==> src/rtl/roi_axis_crop.sv <==
// Region-of-interest cropper for AXI-Stream video: forwards only the pixels inside an
// inclusive rectangle, re-framing them with tuser/tlast through a 2-entry output FIFO.
module roi_axis_crop #(
    parameter int WIDTH  = 800,
    parameter int HEIGHT = 600,
    parameter int BIT_D  = 8,
    parameter int CH     = 1,
    parameter int BIT_C  = 32
) (
    input  logic                clk_i,
    input  logic                arst_i,
    input  logic [CH*BIT_D-1:0] s_tdata_i,
    input  logic                s_tvalid_i,
    output logic                s_tready_o,
    input  logic                s_tuser_i,
    input  logic                s_tlast_i,
    input  logic [BIT_C-1:0]    xy_0_i,
    input  logic [BIT_C-1:0]    xy_1_i,
    output logic [CH*BIT_D-1:0] m_tdata_o,
    output logic                m_tvalid_o,
    input  logic                m_tready_i,
    output logic                m_tuser_o,
    output logic                m_tlast_o,
    output logic                frame_done_o,
    output logic                roi_err_o
);
    localparam int DW  = CH * BIT_D;
    localparam int CXW = (WIDTH > 1) ? $clog2(WIDTH) : 1;
    localparam int CYW = (HEIGHT > 1) ? $clog2(HEIGHT) : 1;

    localparam logic [1:0] WAIT_SOF = 2'd0;
    localparam logic [1:0] FRAME    = 2'd1;
    localparam logic [1:0] DISCARD  = 2'd2;

    logic [1:0]     state;
    logic [CXW-1:0] cx;
    logic [CYW-1:0] cy;
    logic [10:0]    xl, xr;
    logic [9:0]     yt, yb;
    logic [1:0]     count;
    logic [DW-1:0]  head_data, tail_data;
    logic           head_user, head_last, tail_user, tail_last;
    logic           frame_done, roi_err;

    logic [10:0]    x0, x1, nxl, nxr, exl, exr;
    logic [9:0]     y0, y1, nyt, nyb, eyt, eyb;
    logic           accept, sof, roi_ok, active, hit, in_user, in_last, pop, wrap, frame_end;
    logic [CXW-1:0] cur_cx, nxt_cx;
    logic [CYW-1:0] cur_cy, nxt_cy;
    logic [15:0]    px, py;
    logic           unused_bits;

    assign unused_bits  = ^{xy_0_i[BIT_C-1:27], xy_0_i[15:10], xy_1_i[BIT_C-1:27], xy_1_i[15:10]};

    assign s_tready_o   = !arst_i && (count < 2'd2);
    assign m_tvalid_o   = (count != 2'd0);
    assign m_tdata_o    = head_data;
    assign m_tuser_o    = head_user;
    assign m_tlast_o    = head_last;
    assign frame_done_o = frame_done;
    assign roi_err_o    = roi_err;

    // The SOF beat is pixel (0,0) of the new frame, so it is judged against the
    // freshly normalised corners rather than the latched ones.
    always_comb begin
        x0        = xy_0_i[26:16];
        y0        = xy_0_i[9:0];
        x1        = xy_1_i[26:16];
        y1        = xy_1_i[9:0];
        nxl       = (x0 < x1) ? x0 : x1;
        nxr       = (x0 < x1) ? x1 : x0;
        nyt       = (y0 < y1) ? y0 : y1;
        nyb       = (y0 < y1) ? y1 : y0;
        roi_ok    = ({5'd0, nxr} < 16'(WIDTH)) && ({6'd0, nyb} < 16'(HEIGHT));
        accept    = s_tvalid_i && s_tready_o;
        sof       = accept && s_tuser_i;
        exl       = sof ? nxl : xl;
        exr       = sof ? nxr : xr;
        eyt       = sof ? nyt : yt;
        eyb       = sof ? nyb : yb;
        cur_cx    = sof ? '0 : cx;
        cur_cy    = sof ? '0 : cy;
        px        = 16'(cur_cx);
        py        = 16'(cur_cy);
        active    = sof ? roi_ok : (state == FRAME);
        hit       = accept && active && (px >= 16'(exl)) && (px <= 16'(exr))
                    && (py >= 16'(eyt)) && (py <= 16'(eyb));
        in_user   = (px == 16'(exl)) && (py == 16'(eyt));
        in_last   = (px == 16'(exr));
        pop       = m_tvalid_o && m_tready_i;
        wrap      = s_tlast_i || (cur_cx == CXW'(WIDTH - 1));
        nxt_cx    = wrap ? '0 : cur_cx + CXW'(1);
        nxt_cy    = wrap ? cur_cy + CYW'(1) : cur_cy;
        frame_end = (cur_cx == CXW'(WIDTH - 1)) && (cur_cy == CYW'(HEIGHT - 1));
    end

    always_ff @(posedge clk_i) begin
        if (arst_i) begin
            state      <= WAIT_SOF;
            cx         <= '0;
            cy         <= '0;
            count      <= 2'd0;
            head_data  <= '0;
            head_user  <= 1'b0;
            head_last  <= 1'b0;
            frame_done <= 1'b0;
            roi_err    <= 1'b0;
        end else begin
            frame_done <= 1'b0;
            if (sof) begin
                roi_err <= !roi_ok;
                state   <= roi_ok ? FRAME : DISCARD;
            end
            if (accept && (sof || state != WAIT_SOF)) begin
                if (frame_end) begin
                    state      <= WAIT_SOF;
                    frame_done <= 1'b1;
                    cx         <= '0;
                    cy         <= '0;
                end else begin
                    cx <= nxt_cx;
                    cy <= nxt_cy;
                end
            end
            // Head register drives m_* directly; it only changes when empty or popped.
            case (count)
                2'd0: if (hit) begin
                    {head_data, head_user, head_last} <= {s_tdata_i, in_user, in_last};
                    count <= 2'd1;
                end
                2'd1: if (hit && pop) begin
                    {head_data, head_user, head_last} <= {s_tdata_i, in_user, in_last};
                end else if (hit) begin
                    count <= 2'd2;
                end else if (pop) begin
                    count <= 2'd0;
                end
                default: if (pop) begin
                    {head_data, head_user, head_last} <= {tail_data, tail_user, tail_last};
                    count <= 2'd1;
                end
            endcase
        end
    end

    // NOTE: corner and tail registers carry no reset; they are only read after being
    // written under SOF or a count==1 push, so their power-up value is never observed.
    always_ff @(posedge clk_i) begin
        if (sof) begin
            xl <= nxl;
            xr <= nxr;
            yt <= nyt;
            yb <= nyb;
        end
        if (count == 2'd1 && hit && !pop) begin
            {tail_data, tail_user, tail_last} <= {s_tdata_i, in_user, in_last};
        end
    end
endmodule

==> config.mk <==
export PLATFORM = asap7
export DESIGN_NAME = roi_axis_crop
export DESIGN_NICKNAME = d
export VERILOG_FILES = /design/src/rtl/roi_axis_crop.sv
export SDC_FILE = /design/constraint.sdc
export NUM_CORES = 1
export LEC_CHECK = 0
export ABC_AREA = 1
export BUFFER_PORTS_ARGS = -buffer_cell BUFx2_ASAP7_75t_R
export CAP_MARGIN = 20
export CORE_MARGIN = 0.5
export CORE_UTILIZATION = 40
export CORNER = TC
export CTS_CLUSTER_SIZE = 30
export DETAILED_ROUTE_END_ITERATION = 10
export GPL_TIMING_DRIVEN = 0
export PLACE_DENSITY_LB_ADDON = 0.05
export REMOVE_ABC_BUFFERS = 1
export SLEW_MARGIN = 20
export SYNTH_ARGS = -nofsm -noshare
export SYNTH_HDL_FRONTEND = slang
export SYNTH_SLANG_ARGS = --single-unit
==> constraint.sdc <==
# times in ps, capacitances in fF
create_clock -name clk_i -period 530 [get_ports clk_i]
set_input_delay 53 -clock clk_i [delete_from_list [all_inputs] [get_ports clk_i]]
set_output_delay 53 -clock clk_i [all_outputs]
set_load 2 [all_outputs]
Word level (Yosys, flattened, before mapping):

Index checks and enable logic that the tools add are counted.

* logic and storage cells: 105
* register bits: 88
* output and inout port bits: 14

* $lt $le $gt $ge: 9
* reductions and logical operators: 28
* $add $sub $neg: 2
* equality and inequality tests: 11
* bitwise logic cells: 1
* multiplexer cells: 38

Operators with widths (number)
* $mux W10: 10
* $mux W11: 4
* $mux W8: 3
* $eq A10 B11 Y1: 2
* $add A10 B1 Y10 const B: 2
* $eq A10 B10 Y1 const B: 2
* $mux W2: 9
* $logic_and A1 B1 Y1: 16
* $pmux W8 S2: 1
* $ge A10 B11 Y1: 1
* $le A10 B11 Y1: 1
* $lt A11 B10 Y1 const B: 1
* $lt A11 B11 Y1: 1
* $eq A10 B10 Y1: 1
* $ge A10 B10 Y1: 1
* $le A10 B10 Y1: 1
* $lt A10 B10 Y1: 1
* $lt A10 B10 Y1 const B: 1
* $mux W1: 8
* $ne A2 B2 Y1 const B: 3
* $eq A2 B1 Y1 const B: 2
* $pmux W1 S2: 2
* $pmux W2 S2: 1
* $reduce_and A4 Y1: 1
* 10 further kinds: 14

Depth between registers and ports, before layout:

Gate-level depths: netlist of the first run.

* depth in word-level cells: 13
* mapped depth: 22

Worst setup path after synthesis of the first run:

No wires, ideal clock.

* path type: register -> register
* from: register count[1]
* to: register head_last, in the netlist m_tlast_o
* buffers on the path: 3
* setup time: 21.6 ps
* data arrival time: 480.7 ps
* cell stages (with the launch flop): 20
* required time: 508.4 ps
* slack: 27.7 ps
* period minus slack after synthesis: 502.3 ps
* cell sequence: DFFHQNx1 INVx6 NOR2x2 AND3x1 BUFx3 INVx2 BUFx2 BUFx2 NAND2x1 OAI21x1 XOR2x2 INVx1 NOR2x1 NAND2x1 NOR2x1 AOI21x1 NOR2x1 AOI21x1 OAI21x1 AOI21x1

* word-level cells in the longest chain between the ends: 13
* elaborated cells on any way between the ends: 33
* classes of those cells: order compare (5); eq/ne (4); mux (10); reduce/logical (14)

RTL lines
* start: declaration: line 40 `logic [1:0] count;`
* start signal: assignment: line 102 `count <= 2'd0;`
* start signal: assignment: line 129 `count <= 2'd1;`
* start signal: assignment: line 134 `count <= 2'd2;`
* $lt A2 B2 Y1 (*): line 55 `assign s_tready_o = !arst_i && (count < 2'd2);`
* $logic_and A1 B1 Y1 (*): line 55
* net s_tready_o: line 14 `output logic s_tready_o,`
* $logic_and A1 B1 Y1 (*): line 75 `accept = s_tvalid_i && s_tready_o;`
* $logic_and A1 B1 Y1: line 76 `sof = accept && s_tuser_i;`
* $mux W10 (tied with other cells): line 81 `cur_cx = sof ? '0 : cx;`
* $ge A10 B11 Y1 or $logic_and A1 B1 Y1 (tied branches): line 86 `hit = accept && active && (px >= 16'(exl)) && (px <= 16'(exr))`
* $logic_and A1 B1 Y1 (2 in series): line 86
* $logic_and A1 B1 Y1 (2 in series): line 87 `&& (py >= 16'(eyt)) && (py <= 16'(eyb));`
* $logic_and A1 B1 Y1: line 131 `2'd1: if (hit && pop) begin`
* $ne A2 B2 Y1 (no line)
* $reduce_and A3 Y1 (no line)
* end signal: assignment: line 128 `{head_data, head_user, head_last} <= {s_tdata_i, in_user, in_last};`
* end signal: assignment: line 132 `{head_data, head_user, head_last} <= {s_tdata_i, in_user, in_last};`
* end signal: assignment: line 139 `{head_data, head_user, head_last} <= {tail_data, tail_user, tail_last};`
* end: declaration: line 42 `logic head_user, head_last, tail_user, tail_last;`

Mark *: on every way through the listed nets, which the timed path passes. The rest lies on a longest branch. The select of a mux whose other input is x is not followed.
A chain may end at the register's enable or synchronous reset.

Final worst setup path of the first run:

* from: register count[1]
* to: register tail_data[1]

* word-level cells in the longest chain between the ends: 12
* elaborated cells on any way between the ends: 26
* classes of those cells: order compare (5); eq/ne (1); mux (7); reduce/logical (13)

RTL lines
* $lt A2 B2 Y1: line 55
* $logic_and A1 B1 Y1: line 55
* $logic_and A1 B1 Y1: line 75
* $logic_and A1 B1 Y1: line 76
* $mux W10 (tied with other cells): line 81
* $ge A10 B11 Y1 or $logic_and A1 B1 Y1 (tied branches): line 86
* $logic_and A1 B1 Y1 (2 in series): line 86
* $logic_and A1 B1 Y1 (2 in series): line 87
* $logic_and A1 B1 Y1: line 155 `if (count == 2'd1 && hit && !pop) begin`
* $logic_and A1 B1 Y1 (*): line 155
* end signal: assignment: line 156 `{tail_data, tail_user, tail_last} <= {s_tdata_i, in_user, in_last};`
* end: declaration: line 41 `logic [DW-1:0] head_data, tail_data;`

Every way passes the cells marked *; elsewhere a longest branch is shown, timed or not.

==> flow_metrics.tcl, run 1 <==
set metrics [dict create \
    yosysWarnings 1 \
    path_clk_slew_ps 33 \
    fin_skew_ps 6.21 \
    crit_top_cell "OAI21x1" \
    cts-htree-levels 3 \
    min_path_cells 3 \
    syn_area_um2 116 \
    antenna_left 0 \
    cp-startpoint "count[1]" \
    dr.pass1.iters 2 \
    cp.arrival_ps 585 \
    worstPathBufferInverterCount 6 \
    grt_max_degree 51 \
    fin_cells 1289 \
    fp.dieH_um 18.0 \
    worstPathRequired_ps 600 \
    clock_latency_ps 70 \
    r2r_start "count[1]" \
    hold_path_class "input pin to register" \
    seqPwrFrac_pct 39.8 \
    syn_to_final_growth_pct 14.1 \
    fmax_mhz 1940 \
    path_max_fanout 10 \
    dp_slack_ps -222 \
    nFillCells 1657 \
    ys_seq_area_share_pct 22.1 \
    start_util_pct 40.9 \
    cp.depth 19 \
    wl_mm 2.25 \
    p_sw_uw 226 \
    root_buffer "BUFx4" \
    ys_top_cells_by_count "195 x INVx1, 128 x NOR2x1, 116 x OAI21x1, 110 x NAND2x1, 88 x DFFHQNx1" \
    overflow 0 \
    syn_avg_cell_area_um2 0.111 \
    hold_viol 0 \
    r2r_slack_ps 15 \
    synth_seq_cells 88 \
    setup_viol 0 \
    num_rows 62 \
    core-area_um2 284 \
    final_cell_area_um2 132 \
    vdd_ir_drop_max_v 0.00119 \
    ys.flop_type "DFFHQNx1" \
    fin_crit_ps 515 \
    wl_per_cell_um 1.75 \
    multi_input_area_um2 77.9 \
    vias_per_cell 6.34 \
    layout.nets 1238 \
    dp_hpwl_mm 1.75 \
    regArea_um2 25.7 \
    crit_chain "INVx6 > NOR2x2 > AND3x4 > BUFx3 > BUFx6f > BUFx6f > BUFx12f > OAI21x1 > OAI21x1 > XOR2x2 > NAND2x1 > OAI21x1 > NAND3x1 > NAND2x1 > NAND2x2 > OR3x4 > BUFx12f > NAND2x2 > OAI21x1" \
    fin_setup_tns_ps 0 \
    place_area_um2 122 \
    switching_share_pct 37.9 \
    cap_violations 0 \
    power_density_nw_per_um2 4510 \
    p_int_uw 371 \
    ff2ff_path_depth 19 \
    min_to "xl[0]" \
    synth.most_common_cell "INVx1" \
    utilization_pct 46.7 \
    grt_usage_pct 8.67 \
    drt-initial-drc-count 116 \
    min-delay-start "xy_1_i[16]" \
    slew_viol_final 0 \
    yosysTopAreaCellShare_pct 22.1 \
    crit_family "simple AND/OR/NAND/NOR gates" \
    comb_power_share_pct 35.7 \
    critPathKind "register to register" \
    grt_pass1_vias 7542 \
    cts_tree "built" \
    slew_headroom_pct 52.6 \
    dpl.cell_count 1209 \
    cp-start-kind "register" \
    outcome "completed" \
    vias 8176 \
    fin_ws_ps 15.3 \
    worst_slew_pin_slew_ps 152 \
    cp_slowest_stage_delay_ps 84 \
    synth.area.top_cells "DFFHQNx1 22%, OAI21x1 12%, NOR2x1 9.6%" \
    ys_async_sr_fraction_pct 0 \
    io_pins 92 \
    die_w_um 18.0 \
    drive_above_1_share_pct 26.1 \
    netlist_instances 1043 \
    cts_sinks 88 \
    leakage_uw 0.119 \
    synth_largest_area_cell "DFFHQNx1" \
    clock_power_share_pct 24.5 \
    post-route-period-util_pct 97.1 \
    dieArea_um2 325 \
    io_buffers 69 \
    cp-end-kind "register" \
    place_congestion 0.560 \
    grt_pass1_wl_mm 3.62 \
    synth_cell_type_count 45 \
    r2r-end "tail_data[1]" \
    drc_errors 0 \
    cts_buffer_depth 2 \
    antennaDiodeCount 0 \
    cp_slowest_cell "DFFHQNx3" \
    numCtsBuffers 9 \
]
-- worst max-delay path by stage --
stage	end
6_report	tail_data[1]
5_1_grt	tail_user
3_3_place_gp	tail_last
4_1_cts	tail_data[5]
2_1_floorplan	tail_last
3_5_place_dp	cy[8]
-- layout by cell type (no fill, tap or decap), types with 9 or more instances in the layout --
cell type / count
AND2x2: 46
AOI21x1: 79
XOR2x2: 21
OR3x1: 16
NOR2x1: 124
BUFx4: 10
AO21x1: 38
NAND3x1: 34
OAI21x1: 116
NAND2x2: 19
OA21x2: 11
BUFx6f: 9
DFFHQNx1: 87
NOR3x1: 10
NAND2x1: 108
AND3x1: 25
BUFx3: 51
BUFx2: 77
INVx1: 192
-- power groups by stage --
stage	combinational, uW	sequential [uW]	clock, uW
after floorplan	173	245	0
after global placement	205	247	0
after detailed placement	204	247	0
after CTS	208	238	150
after global routing	225	239	156
final	213	238	146
-- cells by family (layout without fill, tap and decap cells) --
group                      count (synthesis)  after routing  synth area share [%]
AOI/OAI and AO/OA                        269            269                  26.2
xor gates and xnor gates                  30             30                  4.23
adders and majority gates                  3              3                 0.339
buffers and inverters                    243            364                  11.7
DFF                                       88             88                  22.1
and+or+nand+nor                          410            411                  35.4
-- state kept, by name (all words and copies together), names as in the netlist --
signal	flops
cx	10
xr	11
tail_user	1
frame_done_o	1
count	2
cy	10
m_tuser_o	1
xl	11
tail_last	1
m_tlast_o	1
roi_err_o	1
state	2
yb	10
tail_data	8
yt	10
m_tdata_o	8
-- layout make-up --
class	instances	area share [%]
Multi-Input combinational cell	713	58.8
Sequential cell	88	19.4
Timing Repair Buffer	145	9.95
Inverter	203	7.11
Tap cell	124	2.73
Clock buffer	10	1.02
Clock inverter	6	1.02
-- repair_timing --
item,in CTS,in global routing
setup endpoints to repair,45,26
pin swaps,13,20
gates cloned,1,1
hold endpoints to repair,8,0
gates resized for setup,20,15
hold buffers,8,0
setup buffers,20,36
-- metal layers --
metal | global-route usage (%) | routed length, um
M3 | 16.9 | 1060
M4 | 1.23 | 82
M6 | 0 | 0
M5 | 1.35 | 28
M7 | 0 | 0
M2 | 22.6 | 1080
-- worst min-delay path: stages --
cell     delay (ps)
BUFx2            18
OAI21x1          13
OAI22x1          11
-- through the flow --
stage	power, uW	hold WS, ps
2_1_floorplan	418	47.7
4_1_cts	596	7.35
3_3_place_gp	452	53.8
6_report	598	10.2
3_5_place_dp	451	54.0
5_1_grt	621	7.17
Power figures use the tool's default switching activity.
==> inputs of run 2 (changes only) <==
CORE_MARGIN = 1   (was 0.5)
==> run 2 against run 1 <==
Sequential cell count stayed put; clock power hardly changed; cell count is 1.6% lower; die area is 11% higher; register-to-register slack better by 3 ps; non-clock buffer count is 23 lower; combinational power hardly changed; critical path type unchanged; largest power group unchanged.
==> flow_metrics.tcl, run 2 (synthesis results as in run 1) <==
set metrics [dict create \
    outcome "completed" \
    seqPwrFrac_pct 39.9 \
    min-delay-start "xy_1_i[16]" \
    whs_ps 11.0 \
    comb_power_share_pct 35.4 \
    worst_slew_pin_slew_ps 144 \
    slew_viol_final 0 \
    cp-start-kind "register" \
    r2r-end "tail_data[2]" \
    cp_slowest_cell "DFFHQNx3" \
    dpl.cell_count 1210 \
    hold_viol 0 \
    die_w_um 19.0 \
    fin_setup_tns_ps 0 \
    power_density_nw_per_um2 4620 \
    leakage_uw 0.114 \
    numCtsBuffers 9 \
    rsz0062_at_grt "false" \
    p_sw_uw 222 \
    slew_headroom_pct 55.1 \
    fp.dieH_um 19.0 \
    grt_max_degree 26 \
    utilization_pct 45.5 \
    nFillCells 1623 \
    dp_hpwl_mm 1.82 \
    p_total_uw 598 \
    path_max_fanout 8 \
    clock_power_share_pct 24.7 \
    cts_tree "built" \
    drc_errors 0 \
    antennaDiodeCount 0 \
    drive_above_1_share_pct 24.5 \
    dieArea_um2 362 \
    cp-end-kind "register" \
    syn_to_final_growth_pct 11.5 \
    regArea_um2 25.7 \
    num_rows 62 \
    overflow 0 \
    min_to "xl[0]" \
    drt-initial-drc-count 159 \
    ff2ff_path_depth 19 \
    r2r_start "count[1]" \
    vias 8055 \
    fin_crit_ps 512 \
    cp.arrival_ps 579 \
    io_buffers 69 \
    final_cell_mix "192 x INVx1, 126 x NOR2x1, 116 x OAI21x1" \
    top_regs "xl (11), xr (11)" \
    vdd_ir_drop_max_v 0.00134 \
    grt_pass1_vias 7554 \
    setup_viol 0 \
    path_clk_slew_ps 31 \
    hold_path_class "input pin to register" \
    start_util_pct 40.8 \
    post-route-period-util_pct 96.6 \
    crit_chain "INVx6 > NOR2x2 > AND3x4 > BUFx3 > BUFx6f > BUFx6f > AND3x1 > AO21x1 > XOR2x2 > AOI21x1 > NAND2x2 > OAI21x1 > OAI21x1 > INVx2 > NAND2x2 > OR3x4 > BUFx6f > NAND2x2 > OAI21x1" \
    layout.nets 1217 \
    dr.pass1.iters 3 \
    io_pins 92 \
    core-area_um2 285 \
    layout_commonest_cell "INVx1" \
    fin_cells 1268 \
    root_buffer "BUFx4" \
    vias_per_cell 6.35 \
    grt_pass1_wl_mm 3.75 \
    clock_latency_ps 69 \
    fin_skew_ps 5.69 \
    cp_slowest_stage_delay_ps 83 \
    worstPathRequired_ps 597 \
    wl_mm 2.36 \
    cap_violations 0 \
    fmax_mhz 1950 \
    p_int_uw 376 \
    antenna_left 0 \
    grt_usage_pct 8.00 \
    place_congestion 0.550 \
    multi_input_area_um2 77.5 \
    cts-htree-levels 3 \
    cts_buffer_depth 2 \
    switching_share_pct 37.1 \
    r2r_slack_ps 18 \
    wl_per_cell_um 1.86 \
    cts_sinks 88 \
    critPathKind "register to register" \
    min_path_cells 3 \
]
==> run 2: cell types whose count changed in the layout (fill, tap and decap cells not counted), sizes merged <==
| cell | change |
|---|---|
| CKINVDC | -3 |
| INV | +3 |
| BUF | -21 |
==> run 2: layout make-up <==
| type | instances | share of cell area [%] |
|---|---|---|
| Tap cell | 124 | 2.79 |
| Clock buffer | 12 | 1.30 |
| Sequential cell | 88 | 19.8 |
| Clock inverter | 4 | 0.541 |
| Timing Repair Buffer | 122 | 8.30 |
| Multi-Input combinational cell | 713 | 59.9 |
| Timing Repair inverter | 2 | 0.180 |
| Inverter | 203 | 7.17 |
==> run 2: how the worst max path moves through the flow <==
stage          depth (start not counted)     start  slack, ps      endpoint
5_1_grt                               21  count[1]        0.3  tail_data[2]
3_5_place_dp                          13  count[1]       -240         cx[3]
2_1_floorplan                         15  count[1]       -674     tail_last
4_1_cts                               21  count[1]       0.04  tail_data[1]
3_3_place_gp                          15  count[1]       -940     tail_last
6_report                              19  count[1]         18  tail_data[2]
==> run 2: critical path, delay by kind of cell, from the launching register on <==
family | cells | cell delay (ps)
xor+xnor | 1 | 32
simple gates | 7 | 166
buf+inv | 6 | 125
flops | 1 | 83
compound gates | 5 | 93
==> run 2: stage by stage <==
| step | area (um2) | setup slack (ps) |
|---|---|---|
| 2_1_floorplan | 112 | -674 |
| 3_3_place_gp | 120 | -940 |
| 3_5_place_dp | 122 | -240 |
| 4_1_cts | 127 | 0.0391 |
| 5_1_grt | 129 | 0.275 |
| 6_report | 129 | 18.1 |
==> run 2: repair_timing <==
action / in CTS / in global routing
hold buffers: 7 / 1
setup buffers: 13 / 18
endpoints found under the setup margin: 45 / 26
hold endpoints to repair: 7 / 1
gates resized for setup: 20 / 8
cloned: 2 / 1
pin swaps: 8 / 10
==> run 2: power by group through the flow <==
| stage | Combinational [uW] | Clock, uW | Sequential [uW] |
|---|---|---|---|
| after floorplan | 173 | 0 | 245 |
| after global placement | 206 | 0 | 247 |
| after detailed placement | 206 | 0 | 247 |
| after CTS | 209 | 151 | 238 |
| after global routing | 224 | 157 | 239 |
| final | 212 | 148 | 238 |
==> run 2: layer usage <==
layer | GRT usage, % | wire length [um] | vias up
M1 | - | - | 3480
M2 | 21.1 | 1150 | 4321
M3 | 14.6 | 1050 | 214
M4 | 1.65 | 106 | 40
M5 | 1.66 | 53 | 0
M6 | 0 | 0 | 0
M7 | 0 | 0 | -
==> inputs of run 3 (changes only) <==
BUFFER_PORTS_ARGS = -buffer_cell BUFx4_ASAP7_75t_R   (was -buffer_cell BUFx2_ASAP7_75t_R)
==> run 3 against run 2 <==
Design area up 1.5%; die area unchanged; combinational power about the same; hold slack worse by 3.9 ps; core utilization up 0.67 points; largest power group unchanged.
==> flow_metrics.tcl, run 3 (synthesis results as in run 1) <==
set metrics [dict create \
    outcome "completed" \
    setup_viol 0 \
    fp.dieH_um 19.0 \
    hold_viol 0 \
    clock_latency_ps 69 \
    root_buffer "BUFx4" \
    min_to "tail_data[1]" \
    dieArea_um2 362 \
    comb_power_share_pct 35.0 \
    top_regs "xl (11), xr (11)" \
    switching_share_pct 35.5 \
    fin_cells 1261 \
    cp_slowest_stage_delay_ps 83 \
    cts_tree "built" \
    cap_violations 0 \
    utilization_pct 46.1 \
    grt_pass1_wl_mm 3.78 \
    drt-initial-drc-count 102 \
    worstPathRequired_ps 594 \
    final_cell_mix "192 x INVx1, 125 x NOR2x1, 116 x OAI21x1" \
    crit_chain "INVx6 > NOR2x2 > AND3x4 > BUFx12f > BUFx12f > BUFx12f > NOR2x2 > AND2x2 > AO221x1 > NOR2x1 > OAI21x1 > NOR2x2 > NAND3x1 > OAI21x1 > OAI21x1 > NAND2x2 > OR3x4 > BUFx4f > NAND2x2 > OAI21x1" \
    antenna_left 0 \
    min-delay-start "s_tdata_i[1]" \
    hold_path_class "input pin to register" \
    p_sw_uw 217 \
    vdd_ir_drop_max_v 0.00150 \
    nFillCells 1617 \
    dr_wl_m3_mm 1.03 \
    power_density_nw_per_um2 4650 \
    path_clk_slew_ps 31 \
    final_cell_area_um2 131 \
    fin_setup_tns_ps 0 \
    critPathKind "register to register" \
    grt_pass1_vias 7626 \
    cp_slowest_cell "DFFHQNx3" \
    overflow 0 \
    post-route-period-util_pct 96.5 \
    clock_power_share_pct 25.9 \
    fin_crit_ps 511 \
    crit_family "simple AND/OR/NAND/NOR gates" \
    cts-htree-levels 3 \
    ctsHoldBuffers 0 \
    fin_skew_ps 5.64 \
    fmax_mhz 1960 \
    leakage_uw 0.120 \
    rsz0062_at_grt "false" \
    grt_usage_pct 8.04 \
    slew_headroom_pct 57.6 \
    io_buffers 69 \
    slew_viol_final 0 \
    die_w_um 19.0 \
    path_max_fanout 10 \
    seqPwrFrac_pct 39.0 \
    wl_mm 2.36 \
    p_int_uw 393 \
    dpl.cell_count 1210 \
    cp-end-kind "register" \
    ff2ff_path_depth 20 \
    r2r-end "tail_data[5]" \
    io_pins 92 \
    wl_per_cell_um 1.87 \
    vias_per_cell 6.49 \
    start_util_pct 40.8 \
    r2r_start "count[1]" \
    numCtsBuffers 9 \
    whs_ps 7.09 \
    drive_above_1_share_pct 23.8 \
    grt_max_degree 26 \
    antennaDiodeCount 0 \
    dp_hpwl_mm 1.81 \
    worst_slew_pin_slew_ps 136 \
    crit_top_cell "OAI21x1" \
    route.m4.wl_um 117 \
    min_path_cells 3 \
    layout.nets 1210 \
    place_congestion 0.546 \
    cts_buffer_depth 2 \
    r2r_slack_ps 19 \
    place_area_um2 124 \
    syn_to_final_growth_pct 13.1 \
    layout_commonest_cell "INVx1" \
    wl_m2_mm 1.16 \
    cts_sinks 88 \
    dr.pass1.iters 3 \
    vias 8184 \
    core-area_um2 285 \
    drc_errors 0 \
    worstPathBufferInverterCount 5 \
    cp-start-kind "register" \
    cp.arrival_ps 575 \
    num_rows 62 \
]
==> run 3: power groups by stage <==
| stage | Clock (uW) | Sequential (uW) | Combinational [uW] |
|---|---|---|---|
| global route | 167 | 239 | 227 |
| floorplan | 0 | 245 | 173 |
| finish | 158 | 238 | 214 |
| CTS | 160 | 238 | 214 |
| detailed placement | 0 | 247 | 209 |
| global placement | 0 | 247 | 210 |
==> run 3: timing repair <==
action / CTS / global route
gates resized for setup: 21 / 8
setup buffers: 21 / 11
cloned: 2 / 1
setup endpoints to repair: 45 / 25
pin swaps: 13 / 13
==> run 3: how the worst max path moves through the flow <==
stage / from / cells after the start / slack (ps) / endpoint
floorplan: count[1] / 15 / -674 / tail_last
global placement: count[1] / 15 / -937 / tail_last
detailed placement: count[1] / 14 / -248 / cx[3]
CTS: count[1] / 19 / 2 / tail_data[7]
global route: count[1] / 20 / 0.1 / tail_last
finish: count[1] / 20 / 19 / tail_data[5]
==> run 3: tightest hold or removal path: cells and delay by family <==
family	cells	cell delay, ps
buf+inv	2	32
compound gates	1	9
==> run 3: area by class of cell <==
class,count,area [um2],share of cell area (%)
clock buffer,13,2.07,1.58
tap,124,3.62,2.75
multi-input combinational,713,77.3,58.9
timing repair inverter,2,0.233,0.178
inverter,203,9.29,7.07
sequential,88,25.7,19.6
timing repair buffer,115,12.6,9.62
clock inverter,3,0.496,0.377
==> run 3: through the flow <==
step | power (uW) | setup WS [ps]
floorplan | 418 | -674
global placement | 457 | -937
CTS | 612 | 2.12
detailed placement | 456 | -248
global route | 633 | 0.126
finish | 611 | 18.8
==> run 3: per-layer routing <==
layer,track usage [%],vias to the layer above,part of all wire (%)
M4,1.64,44,5.0
M7,0,-,0
M3,14.6,259,44
M1,-,3465,-
M2,21.4,4416,49
M5,1.59,0,2.1
M6,0,0,0
